`src/rtl/life_pkg.sv`:
```
// Shared types and constants for the Conway life board.
// The rule masks are indexed by the live-neighbour count n (0..8).
package life_pkg;

    typedef enum logic [1:0] {
        IDLE   = 2'd0,
        SWEEP  = 2'd1,
        COMMIT = 2'd2
    } life_state_t;

    localparam logic [8:0] BIRTH_MASK   = 9'b000001000;
    localparam logic [8:0] SURVIVE_MASK = 9'b000001100;
    localparam int         GEN_W        = 16;

    function automatic logic [3:0] count3(input logic [2:0] v);
        return {3'b000, v[0]} + {3'b000, v[1]} + {3'b000, v[2]};
    endfunction

endpackage

```
`src/rtl/life_row_next.sv`:
```
// Combinational next-generation rule for one row.
// The caller supplies the rows above and below, already wrapped or zeroed.
module life_row_next
    import life_pkg::*;
#(
    parameter int COLS = 8,
    parameter int WRAP = 1
) (
    input  logic [COLS-1:0] above,
    input  logic [COLS-1:0] current,
    input  logic [COLS-1:0] below,
    output logic [COLS-1:0] next_row
);

    for (genvar c = 0; c < COLS; c++) begin : g_col
        localparam int CL = (c == 0) ? COLS - 1 : c - 1;
        localparam int CR = (c == COLS - 1) ? 0 : c + 1;
        // Without wrap, the off-grid column contributes no neighbours.
        localparam bit EL = (WRAP == 0) && (c == 0);
        localparam bit ER = (WRAP == 0) && (c == COLS - 1);

        logic [2:0] lft, mid, rgt;
        logic [3:0] n;

        assign lft = EL ? 3'b000 : {above[CL], current[CL], below[CL]};
        assign mid = {above[c], 1'b0, below[c]};
        assign rgt = ER ? 3'b000 : {above[CR], current[CR], below[CR]};
        assign n   = count3(lft) + count3(mid) + count3(rgt);

        assign next_row[c] = BIRTH_MASK[n] | (current[c] & SURVIVE_MASK[n]);
    end

endmodule

```
`src/rtl/life_board.sv`:
```
// ROWS x COLS life board: row loads, row-sequential sweep into a next buffer,
// then a single-edge commit of the whole grid.
module life_board
    import life_pkg::*;
#(
    parameter int COLS = 8,
    parameter int ROWS = 8,
    parameter int WRAP = 1
) (
    input  logic                     clk,
    input  logic                     reset_n,
    input  logic                     load_r,
    input  logic [$clog2(ROWS)-1:0]  r_select,
    input  logic [COLS-1:0]          r_val,
    input  logic                     step,
    output logic                     busy,
    output logic                     done,
    output logic [GEN_W-1:0]         generation,
    output logic [ROWS*COLS-1:0]     cells
);

    localparam int              RW     = $clog2(ROWS);
    localparam logic [RW-1:0]   LAST   = RW'(ROWS - 1);
    localparam logic [RW:0]     ROWS_L = (RW + 1)'(ROWS);

    life_state_t           state;
    logic [RW-1:0]         rc;
    logic [RW-1:0]         rc_up, rc_dn;
    logic [ROWS*COLS-1:0]  nbuf;
    logic [COLS-1:0]       row_above, row_cur, row_below, row_next;
    logic                  row_ok;

    assign busy   = (state != IDLE);
    assign row_ok = ({1'b0, r_select} < ROWS_L);
    assign rc_up  = rc - 1'b1;
    assign rc_dn  = rc + 1'b1;

    // Neighbour rows come from the committed grid, never the next buffer.
    always_comb begin
        row_cur   = cells[rc*COLS +: COLS];
        row_above = '0;
        row_below = '0;
        if (rc == '0) begin
            if (WRAP != 0) row_above = cells[(ROWS-1)*COLS +: COLS];
        end else begin
            row_above = cells[rc_up*COLS +: COLS];
        end
        if (rc == LAST) begin
            if (WRAP != 0) row_below = cells[0 +: COLS];
        end else begin
            row_below = cells[rc_dn*COLS +: COLS];
        end
    end

    life_row_next #(
        .COLS (COLS),
        .WRAP (WRAP)
    ) u_row_next (
        .above    (row_above),
        .current  (row_cur),
        .below    (row_below),
        .next_row (row_next)
    );

    always_ff @(posedge clk or negedge reset_n) begin
        if (!reset_n) begin
            state      <= IDLE;
            rc         <= '0;
            nbuf       <= '0;
            cells      <= '0;
            generation <= '0;
            done       <= 1'b0;
        end else begin
            done <= 1'b0;
            case (state)
                IDLE: begin
                    // A load in the same cycle as step lands before the sweep reads it.
                    if (load_r && row_ok) cells[r_select*COLS +: COLS] <= r_val;
                    if (step) begin
                        state <= SWEEP;
                        rc    <= '0;
                    end
                end
                SWEEP: begin
                    nbuf[rc*COLS +: COLS] <= row_next;
                    if (rc == LAST) state <= COMMIT;
                    else            rc    <= rc_dn;
                end
                COMMIT: begin
                    cells      <= nbuf;
                    generation <= generation + 1'b1;
                    done       <= 1'b1;
                    rc         <= '0;
                    state      <= IDLE;
                end
                default: state <= IDLE;
            endcase
        end
    end

endmodule

```
`config.mk`:
```
export PLATFORM = asap7
export DESIGN_NAME = life_board
export DESIGN_NICKNAME = d
export VERILOG_FILES = /design/src/rtl/life_pkg.sv /design/src/rtl/life_row_next.sv /design/src/rtl/life_board.sv
export SDC_FILE = /design/constraint.sdc
export NUM_CORES = 1
export LEC_CHECK = 0
export BUFFER_PORTS_ARGS = -buffer_cell BUFx2_ASAP7_75t_R
export CAP_MARGIN = 10
export CORE_ASPECT_RATIO = 0.9
export CORE_UTILIZATION = 55
export CORNER = BC
export DETAILED_ROUTE_END_ITERATION = 12
export PLACE_DENSITY = 0.8
export SLEW_MARGIN = 10
export SYNTH_ARGS = -nofsm -noshare
export SYNTH_HDL_FRONTEND = slang
export SYNTH_HIERARCHICAL = 1
export SYNTH_MINIMUM_KEEP_SIZE = 0
export SYNTH_SLANG_ARGS = --single-unit
```
`constraint.sdc`:
```
# times in ps, capacitances in fF
create_clock -name clk -period 1140 [get_ports clk]
set_clock_uncertainty 10 [all_clocks]
set_input_delay 114 -clock clk [delete_from_list [all_inputs] [get_ports clk]]
set_output_delay 114 -clock clk [all_outputs]
set_load 1 [all_outputs]
```
`asap7_excerpts/config.mk`:
```
# Some lines of asap7/config.mk
# A value set with ?= is a default, which the design's own settings replace.
export DONT_USE_CELLS          = *x1p*_ASAP7* *xp*_ASAP7*
export DONT_USE_CELLS          += SDF* ICG*
export MIN_ROUTING_LAYER       ?= M2
export MIN_CLK_ROUTING_LAYER   ?= M4
export MAX_ROUTING_LAYER       ?= M7
```
`asap7_excerpts/tech.lef`:
```
# Some lines of asap7/lef/asap7_tech_1x_201209.lef
LAYER M2
  TYPE ROUTING ;
  DIRECTION HORIZONTAL ;
  WIDTH 0.018 ;
  PITCH 0.045 0.036 ;
END M2
LAYER M3
  TYPE ROUTING ;
  DIRECTION VERTICAL ;
  PITCH 0.036 ;
  WIDTH 0.018 ;
END M3
LAYER M4
  TYPE ROUTING ;
  DIRECTION HORIZONTAL ;
  PITCH 0.048 ;
  WIDTH 0.024 ;
END M4
LAYER M5
  TYPE ROUTING ;
  DIRECTION VERTICAL ;
  PITCH 0.048 ;
  WIDTH 0.024 ;
END M5
LAYER M6
  TYPE ROUTING ;
  DIRECTION HORIZONTAL ;
  PITCH 0.064 ;
  WIDTH 0.032 ;
END M6
LAYER M7
  TYPE ROUTING ;
  DIRECTION VERTICAL ;
  PITCH 0.064 ;
  WIDTH 0.032 ;
  TYPE ROUTING ;
  DIRECTION VERTICAL ;
END M7
# Some lines of asap7/lef/asap7sc7p5t_28_R_1x_220121a.lef
SITE asap7sc7p5t
  CLASS CORE ;
  SIZE 0.054 BY 0.270 ;
END asap7sc7p5t
```
`asap7_excerpts/setRC.tcl`:
```
# Some lines of asap7/setRC.tcl
# kohm/um and fF/um, for estimates until the routed wires are extracted.
set_layer_rc -layer M2 -resistance 4.62311E-02 -capacitance 1.84542E-01
set_layer_rc -layer M3 -resistance 3.63251E-02 -capacitance 1.53955E-01
set_layer_rc -layer M4 -resistance 2.03083E-02 -capacitance 1.89434E-01
set_layer_rc -layer M5 -resistance 1.93005E-02 -capacitance 1.71593E-01
set_layer_rc -layer M6 -resistance 1.18619E-02 -capacitance 1.76146E-01
set_layer_rc -layer M7 -resistance 1.25311E-02 -capacitance 1.47030E-01
set_wire_rc -signal -resistance 3.23151E-02 -capacitance 1.73323E-01
set_wire_rc -clock -resistance 5.13971E-02 -capacitance 1.44549E-01
```
`asap7_excerpts/cells.lib`:
```
/* Parts of the Liberty data used for synthesis and timing (excerpt, values as in the source). It
   holds, for a selection of cell families, the type with the most instances after synthesis of run
   1. Some cells of the worst setup path after layout of run 1 are included. Some of that path's
   arcs have their delay table, with only the index points near the path's slews and loads. Of an
   arc's conditions, only those that set its delay on the path are kept. Further tables are
   examples, with their first few index points only. Units and nominal conditions, the same in each
   file, are given once. Everything else is left out. */
/* asap7/lib/NLDM/asap7sc7p5t_AO_RVT_FF_nldm_211120.lib.gz */
library (asap7sc7p5t_AO_RVT_FF_nldm_211120) {
  delay_model : table_lookup;
  capacitive_load_unit (1,ff);
  leakage_power_unit : "1pW";
  time_unit : "1ps";
  voltage_unit : "1V";
  input_threshold_pct_fall : 50;
  input_threshold_pct_rise : 50;
  nom_temperature : 0;
  nom_voltage : 0.77;
  output_threshold_pct_fall : 50;
  output_threshold_pct_rise : 50;
  slew_lower_threshold_pct_fall : 10;
  slew_lower_threshold_pct_rise : 10;
  slew_upper_threshold_pct_fall : 90;
  slew_upper_threshold_pct_rise : 90;
  operating_conditions (PVT_0P77V_0C) {
    process : 1;
    temperature : 0;
    voltage : 0.77;
  }
  lu_table_template (delay_template_7x7_x1) {
    variable_1 : input_net_transition;
    variable_2 : total_output_net_capacitance;
  }
  cell (AO21x1_ASAP7_75t_R) {
    area : 0.08748;
    pin (Y) {
      direction : output;
      function : "(A1 * A2) + (B)";
      max_capacitance : 46.08;
      timing () {
        related_pin : "A1";
        timing_sense : positive_unate;
        timing_type : combinational;
        cell_fall (delay_template_7x7_x1) {
          index_1 ("10, 20");
          index_2 ("0.72, 1.44");
          values ( \
            "15.7496, 17.9323", \
            "18.6259, 20.8265" \
          );
        }
      }
    }
    pin (A1) {
      direction : input;
      capacitance : 0.620008;
    }
    pin (A2) {
      direction : input;
      capacitance : 0.634173;
    }
    pin (B) {
      direction : input;
      capacitance : 0.634463;
    }
  }
}
/* asap7/lib/NLDM/asap7sc7p5t_INVBUF_RVT_FF_nldm_220122.lib.gz */
library (asap7sc7p5t_INVBUF_RVT_FF_nldm_211120) {
  lu_table_template (delay_template_7x7_x1) {
    variable_1 : input_net_transition;
    variable_2 : total_output_net_capacitance;
  }
  cell (INVx1_ASAP7_75t_R) {
    area : 0.04374;
    leakage_power () {
      value : 32.6162;
    }
    pin (Y) {
      direction : output;
      function : "!A";
      max_capacitance : 46.08;
      timing () {
        related_pin : "A";
        timing_sense : negative_unate;
        timing_type : combinational;
        cell_fall (delay_template_7x7_x1) {
          index_1 ("20, 40, 80");
          index_2 ("1.44, 2.88, 5.76");
          values ( \
            "10.1602, 14.3589, 21.2492", \
            "13.0167, 18.6943, 27.2499", \
            "16.525, 24.021, 35.6269" \
          );
        }
      }
    }
    pin (A) {
      direction : input;
      capacitance : 0.683716;
    }
  }
}
/* asap7/lib/NLDM/asap7sc7p5t_OA_RVT_FF_nldm_211120.lib.gz */
library (asap7sc7p5t_OA_RVT_FF_nldm_211120) {
  lu_table_template (delay_template_7x7_x1) {
    variable_1 : input_net_transition;
    variable_2 : total_output_net_capacitance;
  }
  cell (OA21x2_ASAP7_75t_R) {
    area : 0.10206;
    pin (Y) {
      direction : output;
      function : "(A1 * B) + (A2 * B)";
      max_capacitance : 92.16;
      timing () {
        related_pin : "A1";
        timing_sense : positive_unate;
        timing_type : combinational;
        cell_rise (delay_template_7x7_x1) {
          index_1 ("40, 80");
          index_2 ("1.44, 2.88");
          values ( \
            "24.225, 26.8158", \
            "29.7245, 32.3504" \
          );
        }
      }
    }
    pin (A1) {
      direction : input;
      capacitance : 0.618357;
    }
    pin (A2) {
      direction : input;
      capacitance : 0.64849;
    }
    pin (B) {
      direction : input;
      capacitance : 0.636321;
    }
  }
}
/* asap7/lib/NLDM/asap7sc7p5t_SIMPLE_RVT_FF_nldm_211120.lib.gz */
library (asap7sc7p5t_SIMPLE_RVT_FF_nldm_250407) {
  lu_table_template (delay_template_7x7) {
    variable_1 : input_net_transition;
    variable_2 : total_output_net_capacitance;
  }
  power_lut_template (power_template_7x7) {
    variable_1 : input_transition_time;
    variable_2 : total_output_net_capacitance;
  }
  cell (FAx1_ASAP7_75t_R) {
    area : 0.20412;
    pin (CON) {
      direction : output;
      function : "(!A * !B) + (!A * !CI) + (!B * !CI)";
      max_capacitance : 46.08;
      timing () {
        related_pin : "CI";
        timing_sense : negative_unate;
        timing_type : combinational;
        when : "(A * !B)";
        cell_fall (delay_template_7x7) {
          index_1 ("20, 40, 80");
          index_2 ("0.72, 1.44, 2.88");
          values ( \
            "15.3452, 18.5059, 24.4997", \
            "19.2568, 23.4233, 30.4684", \
            "24.2047, 29.6151, 38.8998" \
          );
        }
      }
    }
    pin (SN) {
      direction : output;
      function : "(A * B * !CI) + (A * !B * CI) + (!A * B * CI) + (!A * !B * !CI)";
      max_capacitance : 46.08;
    }
    pin (A) {
      direction : input;
      capacitance : 2.04328;
    }
    pin (B) {
      direction : input;
      capacitance : 2.24198;
    }
    pin (CI) {
      direction : input;
      capacitance : 1.65129;
    }
  }
  cell (NAND2x1_ASAP7_75t_R) {
    area : 0.08748;
    cell_leakage_power : 73.0228;
    leakage_power () {
      value : 73.0228;
    }
    pin (Y) {
      direction : output;
      function : "(!A) + (!B)";
      max_capacitance : 46.08;
      internal_power () {
        related_pin : "B";
        rise_power (power_template_7x7) {
          index_1 ("5, 10, 20");
          index_2 ("0.72, 1.44");
          values ( \
            "0.258992, 0.283162", \
            "0.236216, 0.257186", \
            "0.228164, 0.240709" \
          );
        }
      }
    }
    pin (A) {
      direction : input;
      capacitance : 1.07898;
    }
    pin (B) {
      direction : input;
      capacitance : 1.08055;
    }
  }
  cell (NOR2x1_ASAP7_75t_R) {
    area : 0.08748;
    pin (Y) {
      direction : output;
      function : "(!A * !B)";
      max_capacitance : 46.08;
      timing () {
        related_pin : "B";
        timing_sense : negative_unate;
        timing_type : combinational;
        cell_rise (delay_template_7x7) {
          index_1 ("10, 20, 40");
          index_2 ("1.44, 2.88, 5.76");
          values ( \
            "9.4301, 13.2457, 20.7021", \
            "11.9025, 16.3684, 23.8618", \
            "15.1058, 20.9371, 30.0901" \
          );
        }
      }
    }
    pin (A) {
      direction : input;
      capacitance : 1.08944;
    }
    pin (B) {
      direction : input;
      capacitance : 1.10419;
    }
  }
  cell (OR3x1_ASAP7_75t_R) {
    area : 0.08748;
    pin (Y) {
      direction : output;
      function : "(A) + (B) + (C)";
      max_capacitance : 46.08;
      timing () {
        related_pin : "A";
        timing_sense : positive_unate;
        timing_type : combinational;
        cell_fall (delay_template_7x7) {
          index_1 ("20, 40, 80");
          index_2 ("0.72, 1.44");
          values ( \
            "22.079, 24.6317", \
            "26.5332, 29.1725", \
            "33.1559, 35.8486" \
          );
        }
      }
    }
    pin (A) {
      direction : input;
      capacitance : 0.653695;
    }
    pin (B) {
      direction : input;
      capacitance : 0.613187;
    }
    pin (C) {
      direction : input;
      capacitance : 0.646268;
    }
  }
}
/* asap7/lib/NLDM/asap7sc7p5t_SEQ_RVT_FF_nldm_220123.lib */
library (asap7sc7p5t_SEQ_RVT_FF_nldm_220123) {
  lu_table_template (delay_template_7x7) {
    variable_1 : input_net_transition;
    variable_2 : total_output_net_capacitance;
  }
  power_lut_template (passive_power_template_7x1) {
    variable_1 : input_transition_time;
  }
  cell (DFFASRHQNx1_ASAP7_75t_R) {
    area : 0.37908;
    leakage_power () {
      value : 190.671;
    }
    pin (QN) {
      direction : output;
      function : "IQN";
      max_capacitance : 46.08;
      timing () {
        related_pin : "CLK";
        timing_sense : non_unate;
        timing_type : rising_edge;
        cell_fall (delay_template_7x7) {
          index_1 ("10, 20, 40");
          index_2 ("23.04, 46.08");
          values ( \
            "101.169, 154.744", \
            "103.966, 157.508", \
            "108.155, 161.747" \
          );
        }
      }
    }
    pin (CLK) {
      direction : input;
      capacitance : 0.503152;
      internal_power () {
        when : "(!D * !RESETN * !SETN * !QN)";
        rise_power (passive_power_template_7x1) {
          index_1 ("5, 10, 20");
          values ( \
            "0.3345, 0.32966, 0.324972" \
          );
        }
      }
    }
    pin (D) {
      direction : input;
      capacitance : 0.623429;
    }
    pin (RESETN) {
      direction : input;
      capacitance : 0.802909;
    }
    pin (SETN) {
      direction : input;
      capacitance : 1.16446;
    }
    ff (IQN,IQNN) {
      clear : "!SETN";
      clocked_on : "CLK";
      next_state : "!D";
      preset : "!RESETN";
    }
  }
}
```
# Cells and area after synthesis of run 1, for the excerpt's cell types
[synth_cell_usage] cell_type="DFFASRHQNx1" count=150 area_um2=56.862
[synth_cell_usage] cell_type="INVx1" count=138 area_um2=6.036
[synth_cell_usage] cell_type="NAND2x1" count=119 area_um2=10.410
[synth_cell_usage] cell_type="AO21x1" count=91 area_um2=7.961
[synth_cell_usage] cell_type="OA21x2" count=69 area_um2=7.042
[synth_cell_usage] cell_type="NOR2x1" count=51 area_um2=4.461
[synth_cell_usage] cell_type="OR3x1" count=30 area_um2=2.624
[synth_cell_usage] cell_type="FAx1" count=17 area_um2=3.470
[synth_cell_usage] cell_type="other types (32)" count=383 area_um2=42.238
[synth_cell_usage] cell_type="total" count=1048 area_um2=141.105

# Worst setup path after layout of run 1, arc by arc
# Extracted parasitics: loads include the wires, and delays are computed at the effective capacitance, not at the whole load.
[layout_launch] path_kind="register to register" launch_clock_arrival_ps=66.6
[layout_arcs] cell_type="DFFASRHQNx1" pins="CLK to QN" edge_in_out="rise to fall" wire_delay_in_ps=0.0 input_slew_ps=12.0 fanout=26 load_fF=28.59 arc_delay_ps=112.5 t_out_ps=179.1
[layout_arcs] cell_type="INVx1" pins="A to Y" edge_in_out="fall to rise" wire_delay_in_ps=2.6 input_slew_ps=158.0 fanout=9 load_fF=7.33 arc_delay_ps=61.6 t_out_ps=243.4
[layout_arcs] cell_type="XNOR2x2" pins="A to Y" edge_in_out="rise to fall" wire_delay_in_ps=1.3 input_slew_ps=81.2 fanout=6 load_fF=4.48 arc_delay_ps=40.7 t_out_ps=285.4
[layout_arcs] cell_type="OA211x2" pins="C to Y" edge_in_out="fall to fall" wire_delay_in_ps=0.5 input_slew_ps=18.2 fanout=1 load_fF=1.18 arc_delay_ps=30.8 t_out_ps=316.7
[layout_arcs] cell_type="NOR2x1" pins="B to Y" edge_in_out="fall to rise" wire_delay_in_ps=0.1 input_slew_ps=11.1 fanout=2 load_fF=2.87 arc_delay_ps=13.4 t_out_ps=330.2
[layout_arcs] cell_type="INVx1" pins="A to Y" edge_in_out="rise to fall" wire_delay_in_ps=0.2 input_slew_ps=20.7 fanout=1 load_fF=2.09 arc_delay_ps=12.1 t_out_ps=342.6
[layout_arcs] cell_type="FAx1" pins="A to SN" edge_in_out="fall to fall" wire_delay_in_ps=0.1 input_slew_ps=15.5 fanout=2 load_fF=2.58 arc_delay_ps=52.6 t_out_ps=395.3
[layout_arcs] cell_type="INVx1" pins="A to Y" edge_in_out="fall to rise" wire_delay_in_ps=0.1 input_slew_ps=54.3 fanout=1 load_fF=1.75 arc_delay_ps=18.7 t_out_ps=414.2
[layout_arcs] cell_type="FAx1" pins="CI to CON" edge_in_out="rise to fall" wire_delay_in_ps=0.1 input_slew_ps=23.2 fanout=1 load_fF=0.76 arc_delay_ps=16.1 t_out_ps=430.4
[layout_arcs] cell_type="INVx1" pins="A to Y" edge_in_out="fall to rise" wire_delay_in_ps=0.0 input_slew_ps=20.8 fanout=1 load_fF=1.74 arc_delay_ps=12.6 t_out_ps=443.1
[layout_arcs] cell_type="FAx1" pins="CI to SN" edge_in_out="rise to fall" wire_delay_in_ps=0.1 input_slew_ps=15.8 fanout=3 load_fF=3.22 arc_delay_ps=60.1 t_out_ps=503.3
[layout_arcs] cell_type="OR3x1" pins="A to Y" edge_in_out="fall to fall" wire_delay_in_ps=0.4 input_slew_ps=67.3 fanout=1 load_fF=0.83 arc_delay_ps=31.4 t_out_ps=535.1
[layout_arcs] cell_type="AO21x1" pins="A1 to Y" edge_in_out="fall to fall" wire_delay_in_ps=0.1 input_slew_ps=11.0 fanout=1 load_fF=1.31 arc_delay_ps=17.8 t_out_ps=553.0
[layout_arcs] cell_type="AOI21x1" pins="A1 to Y" edge_in_out="fall to rise" wire_delay_in_ps=0.1 input_slew_ps=10.3 fanout=8 load_fF=7.39 arc_delay_ps=24.0 t_out_ps=577.2
[layout_arcs] cell_type="OA21x2" pins="A1 to Y" edge_in_out="rise to rise" wire_delay_in_ps=2.8 input_slew_ps=54.0 fanout=1 load_fF=0.70 arc_delay_ps=24.8 t_out_ps=604.8
[layout_capture] arrival_ps=604.8 required_time_ps=1177.9 setup_slack_ps=573.1

==> results.sh, run 1 <==
export IMPL_num_rows=55
export IMPL_hp_class="reg -> reg"
export IMPL_antenna_cells=0
export IMPL_maxSlewViolCount=0
export IMPL_critPathMaxStageDelay_ps=112
export IMPL_rsz0062_at_grt="no"
export IMPL_viasPerCell=8.05
export IMPL_cap_violations=0
export IMPL_cts_buffers=17
export IMPL_cp_required_ps=1178
export IMPL_worst_pin_slew_ps=229
export IMPL_crit_buf_inv=4
export IMPL_crit_slowest_cell="DFFASRHQNx1"
export IMPL_grt_total_usage_pct=13.1
export IMPL_drt_wirelength_per_cell_um=2.61
export IMPL_ys_flop_type="DFFASRHQNx1"
export IMPL_worstSetupStartpointType="register"
export IMPL_fin_setup_tns_ps=0
export IMPL_dp_hpwl_mm=2.58
export IMPL_min_delay_path_depth=1
export IMPL_die_h_um=17.2
export IMPL_firstDrtPassIters=4
export IMPL_synth_area_sq_um=141
export IMPL_finalSetupViolCount=0
export IMPL_cp_end_kind="register"
export IMPL_die_x_um=18.9
export IMPL_drcViolationCount=0
export IMPL_start_util_pct=56.4
export IMPL_rr_worst_depth=14
export IMPL_clock_latency_ps=68
export IMPL_period_needed_ps=567
export IMPL_cp_common_cell="INVx1"
export IMPL_crit_chain="INVx1 -> XNOR2x2 -> OA211x2 -> NOR2x1 -> INVx1 -> FAx1 -> INVx1 -> FAx1 -> INVx1 -> FAx1 -> OR3x1 -> AO21x1 -> AOI21x1 -> OA21x2"
export IMPL_grt_pass1_vias=9397
export IMPL_cts_tree="built"
export IMPL_hold_viol_final=0
export IMPL_async_flop_share_pct=100
export IMPL_synthDominantCellAreaShare_pct=40.3
export IMPL_gp_congestion=0.600
export IMPL_io_buffer_count=96
export IMPL_route_vias_total=11000
export IMPL_fmax_mhz=1760
export IMPL_drt_iter0_markers=391
export IMPL_critPathMaxFanout=26
export IMPL_cts_root_buf="BUFx4"
export IMPL_netlist_instances=1048
export IMPL_area_growth_pct=12.2
export IMPL_status="finished clean"
export IMPL_grt_pass1_wl_mm=5.32
export IMPL_core_sq_um=250
export IMPL_yosysTopAreaCell="DFFASRHQNx1"
export IMPL_h_tree_depth=4
export IMPL_final_cell_mix="DFFASRHQNx1, TIEHIx1, INVx1, NAND2x1, BUFx2"
export IMPL_cp_depth=14
export IMPL_drtAntennaViolNets=0
export IMPL_path_delay_family="adder cells"
export IMPL_yosysUniqueCellTypes=40
export IMPL_min_period_over_period_pct=49.7
export IMPL_ys_warn_count=33
export IMPL_postCtsResizedCells=0
export IMPL_crit_arrival_ps=605
export IMPL_grt_max_degree=125
export IMPL_drive_above_1_share_pct=29.6
export IMPL_layout_nets=1278
export IMPL_grt_ovfl_total=0
export IMPL_die_area_sq_um=325
export IMPL_io_pin_count=97
export IMPL_syn_area_per_cell_sq_um=0.135
export IMPL_fin_hold_ws_ps=26.3
export IMPL_cts_buffer_depth=2
export IMPL_ys_ff_latch=150
export IMPL_ys_seq_area_share_pct=40.3
export IMPL_cts_sink_count=150
export IMPL_relSlewSlack_pct=28.6
export IMPL_wl_mm=3.57
export IMPL_cts_hold_buf=0
export IMPL_worst_setup_path_type="reg -> reg"
export IMPL_post_cts_setup_buffers=0
export IMPL_synthTopCellsByArea="DFFASRHQNx1, OA211x2, NAND2x1"
export IMPL_clk_pin_slew_ps=15
flip-flops by register name, summed over array words and instances (netlist names):
register and cells:
cells 64, nbuf 64, done 1, generation 16, rc 3, state 2
synth_stat cells (8+ instances only):
| cell type | n |
|---|---|
| BUFx2 | 70 |
| NOR2x1 | 51 |
| OAI21x1 | 11 |
| INVx1 | 138 |
| NAND2x1 | 119 |
| AND3x1 | 24 |
| DFFASRHQNx1 | 150 |
| OA21x2 | 69 |
| AOI21x1 | 46 |
| OR3x1 | 30 |
| FAx1 | 17 |
| AO221x1 | 13 |
| XNOR2x2 | 17 |
| AO222x2 | 8 |
| OAI22x1 | 8 |
| AND2x2 | 27 |
| OA211x2 | 92 |
| OR2x2 | 12 |
| AO21x1 | 91 |
worst reg2reg max path, stage by stage (launching register included):
cell and delay (ps):
DFFASRHQNx1 112, INVx1 64, XNOR2x2 42, OA211x2 31, NOR2x1 14, INVx1 12
FAx1 53, INVx1 19, FAx1 16, INVx1 13, FAx1 60, OR3x1 32
AO21x1 18, AOI21x1 24, OA21x2 28
path summary, 6_finish.rpt:
kind	slack (ps)	endpoint	from
min in group asynchronous	43	cells[52]	reset_n
setup / recovery	573	nbuf[22]	rc[2]
setup reg to reg	573	nbuf[22]	rc[2]
max in group asynchronous	913	nbuf[15]	reset_n
hold reg to reg	26	cells[31]	nbuf[31]
hold / removal	26	cells[31]	nbuf[31]
cell type report:
class,instances,area (sq um)
Fill cell,1356,91.9
Timing Repair Buffer,103,8.15
Clock buffer,18,3.60
Inverter,141,6.25
Sequential cell,150,56.9
Tap cell,110,3.21
Tie cell,150,6.56
Clock inverter,11,1.15
Multi-Input combinational cell,683,72.6
metrics by stage:
step	worst slack (ps)	std cells	util [%]	area (sq um)
6_report	573	1366	63.3	158
3_3_place_gp	596	1335	61.1	153
4_1_cts	585	1364	63.0	158
2_1_floorplan	692	1197	-	148
5_1_grt	553	1366	63.3	158
3_5_place_dp	588	1335	61.1	153
cells by family after synthesis:
logic type | synth area share, %
adders and majority gates | 2.65
DFF | 40.3
other | 0.0310
xor gates and xnor gates | 2.77
buffers and inverters | 8.26
and+or+nand+nor | 17.9
AOI/OAI and AO/OA | 28.1
metal layers:
layer  track usage, %  routed length [um]  vias to the layer above
M2               32.9                1150                     5942
M1                  -                   -                     3769
M6                  0                   0                        0
M7                  0                   0                        -
M5               2.86                 109                        0
M3               24.4                1640                     1171
M4               4.49                 664                      110
Power of run 1 is not shown: default switching activity piles up to over one toggle a cycle in this logic, so the estimate is an artifact.
==> inputs of run 2 (changes only) <==
--- a/config.mk
+++ b/config.mk
@@ -11,7 +11,7 @@
 export CORE_UTILIZATION = 55
 export CORNER = BC
 export DETAILED_ROUTE_END_ITERATION = 12
-export PLACE_DENSITY = 0.8
+export PLACE_DENSITY = 0.83
 export SLEW_MARGIN = 10
 export SYNTH_ARGS = -nofsm -noshare
 export SYNTH_HDL_FRONTEND = slang
==> constraint.sdc (replaced) <==
# times in ps, capacitances in fF
create_clock -name clk -period 490 [get_ports clk]
set_clock_uncertainty 10 [all_clocks]
set_input_delay 49 -clock clk [delete_from_list [all_inputs] [get_ports clk]]
set_output_delay 49 -clock clk [all_outputs]
set_load 1 [all_outputs]
==> run 2 against run 1 <==
Compared with the run above:
- worst setup slack worse by 560 ps
- global-route usage hardly changed
- critical path type unchanged
- maximum frequency rose by 18%
- sequential share of layout area down 0.93 points
- sequential cell count did not move
- non-clock buffer count up 26
- final cell count up 2.1%
- count of clock-buffer cells in the layout up 1
==> results.sh, run 2 (synthesized netlist as in run 1, its figures left out) <==
export IMPL_grt_max_degree=140
export IMPL_core_sq_um=250
export IMPL_cp_depth=13
export IMPL_worst_pin_slew_ps=149
export IMPL_drtAntennaViolNets=0
export IMPL_critPathMaxFanout=24
export IMPL_crit_slowest_cell="FAx1"
export IMPL_hold_viol_final=0
export IMPL_die_h_um=17.2
export IMPL_area_growth_pct=15.2
export IMPL_crit_chain="INVx1 -> BUFx6f -> OA211x2 -> OR3x1 -> OA21x2 -> INVx1 -> FAx1 -> FAx1 -> OR2x2 -> AND3x1 -> OR2x2 -> AND4x1 -> OA21x2"
export IMPL_io_buffer_count=96
export IMPL_die_x_um=18.9
export IMPL_wl_mm=3.56
export IMPL_status="finished clean"
export IMPL_crit_arrival_ps=516
export IMPL_rr_worst_depth=13
export IMPL_cts_buffer_depth=2
export IMPL_grt_pass1_vias=9497
export IMPL_gp_congestion=0.614
export IMPL_postCtsResizedCells=0
export IMPL_grt_ovfl_total=0
export IMPL_cp_end_kind="register"
export IMPL_critPathMaxStageDelay_ps=63
export IMPL_cap_violations=0
export IMPL_cts_root_buf="BUFx4"
export IMPL_relSlewSlack_pct=53.4
export IMPL_fillers=1290
export IMPL_drt_wirelength_per_cell_um=2.55
export IMPL_crit_buf_inv=3
export IMPL_path_delay_family="simple AND/OR/NAND/NOR gates"
export IMPL_num_rows=55
export IMPL_grt_total_usage_pct=13.0
export IMPL_maxSlewViolCount=0
export IMPL_clk_pin_slew_ps=14
export IMPL_reg_top3="cells: 64 flops, nbuf: 64 flops, generation: 16 flops"
export IMPL_viasPerCell=7.95
export IMPL_post_place_ws_ps=7.82
export IMPL_finalSetupViolCount=0
export IMPL_cp_required_ps=527
export IMPL_drcViolationCount=0
export IMPL_min_period_over_period_pct=97.6
export IMPL_final_cell_mix="DFFASRHQNx1, TIEHIx1, INVx1, NAND2x1, BUFx2"
export IMPL_min_delay_path_depth=2
export IMPL_clock_latency_ps=64
export IMPL_cts_sink_count=150
export IMPL_cts_tree="built"
export IMPL_period_needed_ps=478
export IMPL_drt_iter0_markers=427
export IMPL_grt_pass1_wl_mm=5.33
export IMPL_cts_buffers=17
export IMPL_fin_setup_tns_ps=0
export IMPL_worst_setup_path_type="reg -> reg"
export IMPL_fin_util_pct=65.0
export IMPL_firstDrtPassIters=4
export IMPL_io_pin_count=97
export IMPL_rsz0062_at_grt="no"
export IMPL_start_util_pct=56.4
export IMPL_fmax_mhz=2090
export IMPL_hp_class="in -> reg"
export IMPL_h_tree_depth=4
export IMPL_route_vias_total=11100
export IMPL_drive_above_1_share_pct=31.2
export IMPL_dp_hpwl_mm=2.62
export IMPL_layout_setup_ws_ps=11.6
export IMPL_antenna_cells=0
export IMPL_worstSetupStartpointType="register"
export IMPL_layout_nets=1304
export IMPL_die_area_sq_um=325
## run 2: changes by cell type in the layout (fill, tap and decap cells not counted), moves of 5 or more
cell	before	now
BUFx2	95	104
BUFx6f	1	8
INVx3	6	1
BUFx3	5	17
CKINVDCx6p67	0	6
## run 2: metrics by stage
stage	instances	area, sq um	hold slack, ps
final	1395	163	10.2
after global routing	1395	163	8.42
after CTS	1391	162	9.34
after detailed placement	1351	155	29.5
after global placement	1351	155	29.5
after floorplan	1197	148	22.1
## run 2: routing by layer
metal / track usage (%) / up-vias / routed length (um)
M6: 0 / 0 / 9
M7: 0 / - / 0
M4: 3.66 / 115 / 577
M1: - / 3824 / -
M2: 31.8 / 6051 / 1140
M5: 3.34 / 5 / 112
M3: 25.4 / 1097 / 1710
## run 2: timing repair
| action | CTS | global route |
|---|---|---|
| hold buffers | 8 | 0 |
| endpoints found under the hold margin | 19 | 0 |
| setup buffers | 0 | 3 |
| endpoints found under the setup margin | 0 | 11 |
## run 2: path summary, 6_finish.rpt
path	start	end	slack (ps)
max	rc[0]	nbuf[52]	12
min	r_val[0]	cells[0]	10
max reg2reg	rc[0]	nbuf[52]	12
min reg2reg	nbuf[26]	cells[26]	29
max in group asynchronous	reset_n	cells[9]	340
min in group asynchronous	reset_n	nbuf[33]	11
## run 2: cell type report
cell class / instances / area, sq um / area share (%)
multi-input cells: 683 / 72.6 / 44.6
tie cells: 150 / 6.56 / 4.04
inverters: 141 / 6.25 / 3.85
repair buffers: 129 / 10.5 / 6.45
clock buffers: 19 / 3.67 / 2.26
well taps: 110 / 3.21 / 1.97
flip-flops and latches: 150 / 56.9 / 35.0
clock inverters: 13 / 2.97 / 1.83
Power of run 2 is left out for the same reason.
==> inputs of run 3 (changes only) <==
--- a/config.mk
+++ b/config.mk
@@ -8,10 +8,11 @@
 export BUFFER_PORTS_ARGS = -buffer_cell BUFx2_ASAP7_75t_R
 export CAP_MARGIN = 10
 export CORE_ASPECT_RATIO = 0.9
-export CORE_UTILIZATION = 55
+export CORE_UTILIZATION = 50
 export CORNER = BC
 export DETAILED_ROUTE_END_ITERATION = 12
-export PLACE_DENSITY = 0.83
+export GPL_TIMING_DRIVEN = 0
+export PLACE_DENSITY = 0.77
 export SLEW_MARGIN = 10
 export SYNTH_ARGS = -nofsm -noshare
 export SYNTH_HDL_FRONTEND = slang
==> run 3 against run 2 <==
Compared with the run above:
- worst hold slack worse by 8.1 ps
- via count is 4.3% higher
- cell area is 1.7% higher
- non-clock buffer count is 53 higher
- critical path depth is 1 higher
- first-iteration DRC count is 0.47% higher
- sequential cell count stayed put
- worst setup slack better by 1.0 ps
- largest cell class unchanged
- sequential share of layout area is 0.58 points lower
==> results.sh, run 3 (synthesized netlist as in run 1, its figures left out) <==
export IMPL_status="finished clean"
export IMPL_viasPerCell=7.96
export IMPL_drt_wirelength_per_cell_um=2.72
export IMPL_dp_hpwl_mm=3.00
export IMPL_finalSetupViolCount=0
export IMPL_die_x_um=19.7
export IMPL_wl_mm=3.95
export IMPL_antenna_cells=0
export IMPL_die_h_um=17.9
export IMPL_grt_ovfl_total=0
export IMPL_rsz0062_at_grt="no"
export IMPL_route_vias_total=11600
export IMPL_gp_congestion=0.671
export IMPL_topRoutingLayerUsed="M6"
export IMPL_mostFrequentLayoutCell="BUFx2"
export IMPL_hp_class="in -> async"
export IMPL_io_buffer_count=91
export IMPL_relSlewSlack_pct=62.4
export IMPL_worstSetupStartpointType="register"
export IMPL_grt_max_degree=70
export IMPL_firstDrtPassIters=6
export IMPL_reg2reg_slack_ps=13
export IMPL_place_area_sq_um=158
export IMPL_core_sq_um=277
export IMPL_critPathMaxFanout=10
export IMPL_cp_required_ps=528
export IMPL_h_tree_depth=4
export IMPL_die_area_sq_um=353
export IMPL_io_pin_count=97
export IMPL_start_util_pct=51.0
export IMPL_hold_viol_final=0
export IMPL_drive_above_1_share_pct=34.0
export IMPL_cts_root_buf="BUFx4"
export IMPL_fmax_mhz=2090
export IMPL_cts_tree="built"
export IMPL_final_cell_mix="BUFx2, DFFASRHQNx1, TIEHIx1, INVx1, NAND2x1"
export IMPL_grt_pass1_vias=9963
export IMPL_num_rows=58
export IMPL_wl_m2_mm=1.26
export IMPL_clock_latency_ps=65
export IMPL_layout_nets=1357
export IMPL_clk_pin_slew_ps=15
export IMPL_finalInstanceArea_sq_um=165
export IMPL_cp_end_kind="register"
export IMPL_grt_pass1_wl_mm=5.81
export IMPL_timing_rr_end="nbuf[55]"
export IMPL_period_needed_ps=477
export IMPL_area_growth_pct=17.2
export IMPL_r2r_start="rc[1]"
export IMPL_fillers=1504
export IMPL_reg_top3="cells: 64 flops, nbuf: 64 flops, generation: 16 flops"
export IMPL_cts_sink_count=150
export IMPL_rr_worst_depth=14
export IMPL_drcViolationCount=0
export IMPL_dr_wl_m3_mm=1.91
export IMPL_cts_buffer_depth=2
export IMPL_min_period_over_period_pct=97.4
export IMPL_drt_iter0_markers=429
export IMPL_drtAntennaViolNets=0
export IMPL_crit_arrival_ps=515
export IMPL_worst_setup_path_type="reg -> reg"
export IMPL_maxSlewViolCount=0
export IMPL_worst_pin_slew_ps=120
export IMPL_wl_m4_um=681
export IMPL_grt_total_usage_pct=13.5
export IMPL_cap_violations=0
export IMPL_cts_buffers=17
[run 3: timing repair]
item / CTS / global route
hold endpoints to repair: 23 / 0
pin swaps: 2 / 5
hold buffers: 7 / 0
setup endpoints to repair: 9 / 38
gates resized for setup: 0 / 5
cloned: 0 / 0
setup buffers: 3 / 6
[run 3: area by class of cell]
| cell class | count | area [sq um] | share of cell area, % |
|---|---|---|---|
| clock buffer | 20 | 3.69 | 2.23 |
| buffer | 73 | 5.44 | 3.29 |
| clock inverter | 11 | 1.94 | 1.17 |
| tap | 116 | 3.38 | 2.05 |
| inverter | 141 | 6.28 | 3.80 |
| tie | 150 | 6.56 | 3.97 |
| timing repair buffer | 109 | 8.60 | 5.20 |
| sequential | 150 | 56.9 | 34.4 |
| multi-input combinational | 683 | 72.6 | 43.9 |
[run 3: layer usage]
layer	GRT usage, %	vias up
M5	2.54	2
M6	0	0
M2	32.4	6296
M7	0	-
M3	26.7	1211
M4	4.55	129
M1	-	3928
[run 3: worst max-delay path, cell delays in order (launching register included)]
cell and delay, ps:
DFFASRHQNx1 39, BUFx2 23, BUFx2 32, BUFx3 28
AO21x1 22, AO21x1 15, OA211x2 28, FAx1 59
INVx1 19, FAx1 52, OR2x2 25, AND3x1 18
OA21x2 15, AND4x2 39, OA21x2 24
[run 3: worst max-delay path by stage]
stage	start	endpoint	slack [ps]
2_1_floorplan	rc[1]	nbuf[22]	42
3_3_place_gp	rc[1]	nbuf[46]	-4
3_5_place_dp	rc[1]	nbuf[46]	-11
4_1_cts	rc[1]	nbuf[55]	4
5_1_grt	rc[1]	nbuf[55]	0.7
6_report	rc[1]	nbuf[55]	13
[run 3: metrics by stage]
stage / worst slack [ps] / hold slack, ps / std cells / util [%] / TNS, ps
2_1_floorplan: 42.1 / 22.1 / 1197 / - / 0
3_3_place_gp: -3.87 / 29.4 / 1404 / 57.0 / -11.2
3_5_place_dp: -11.3 / 29.9 / 1406 / 57.2 / -58.8
4_1_cts: 4.10 / 6.06 / 1447 / 59.6 / 0
5_1_grt: 0.717 / 1.33 / 1453 / 59.8 / 0
6_report: 12.6 / 2.19 / 1453 / 59.8 / 0
Power of run 3 is left out for the same reason.
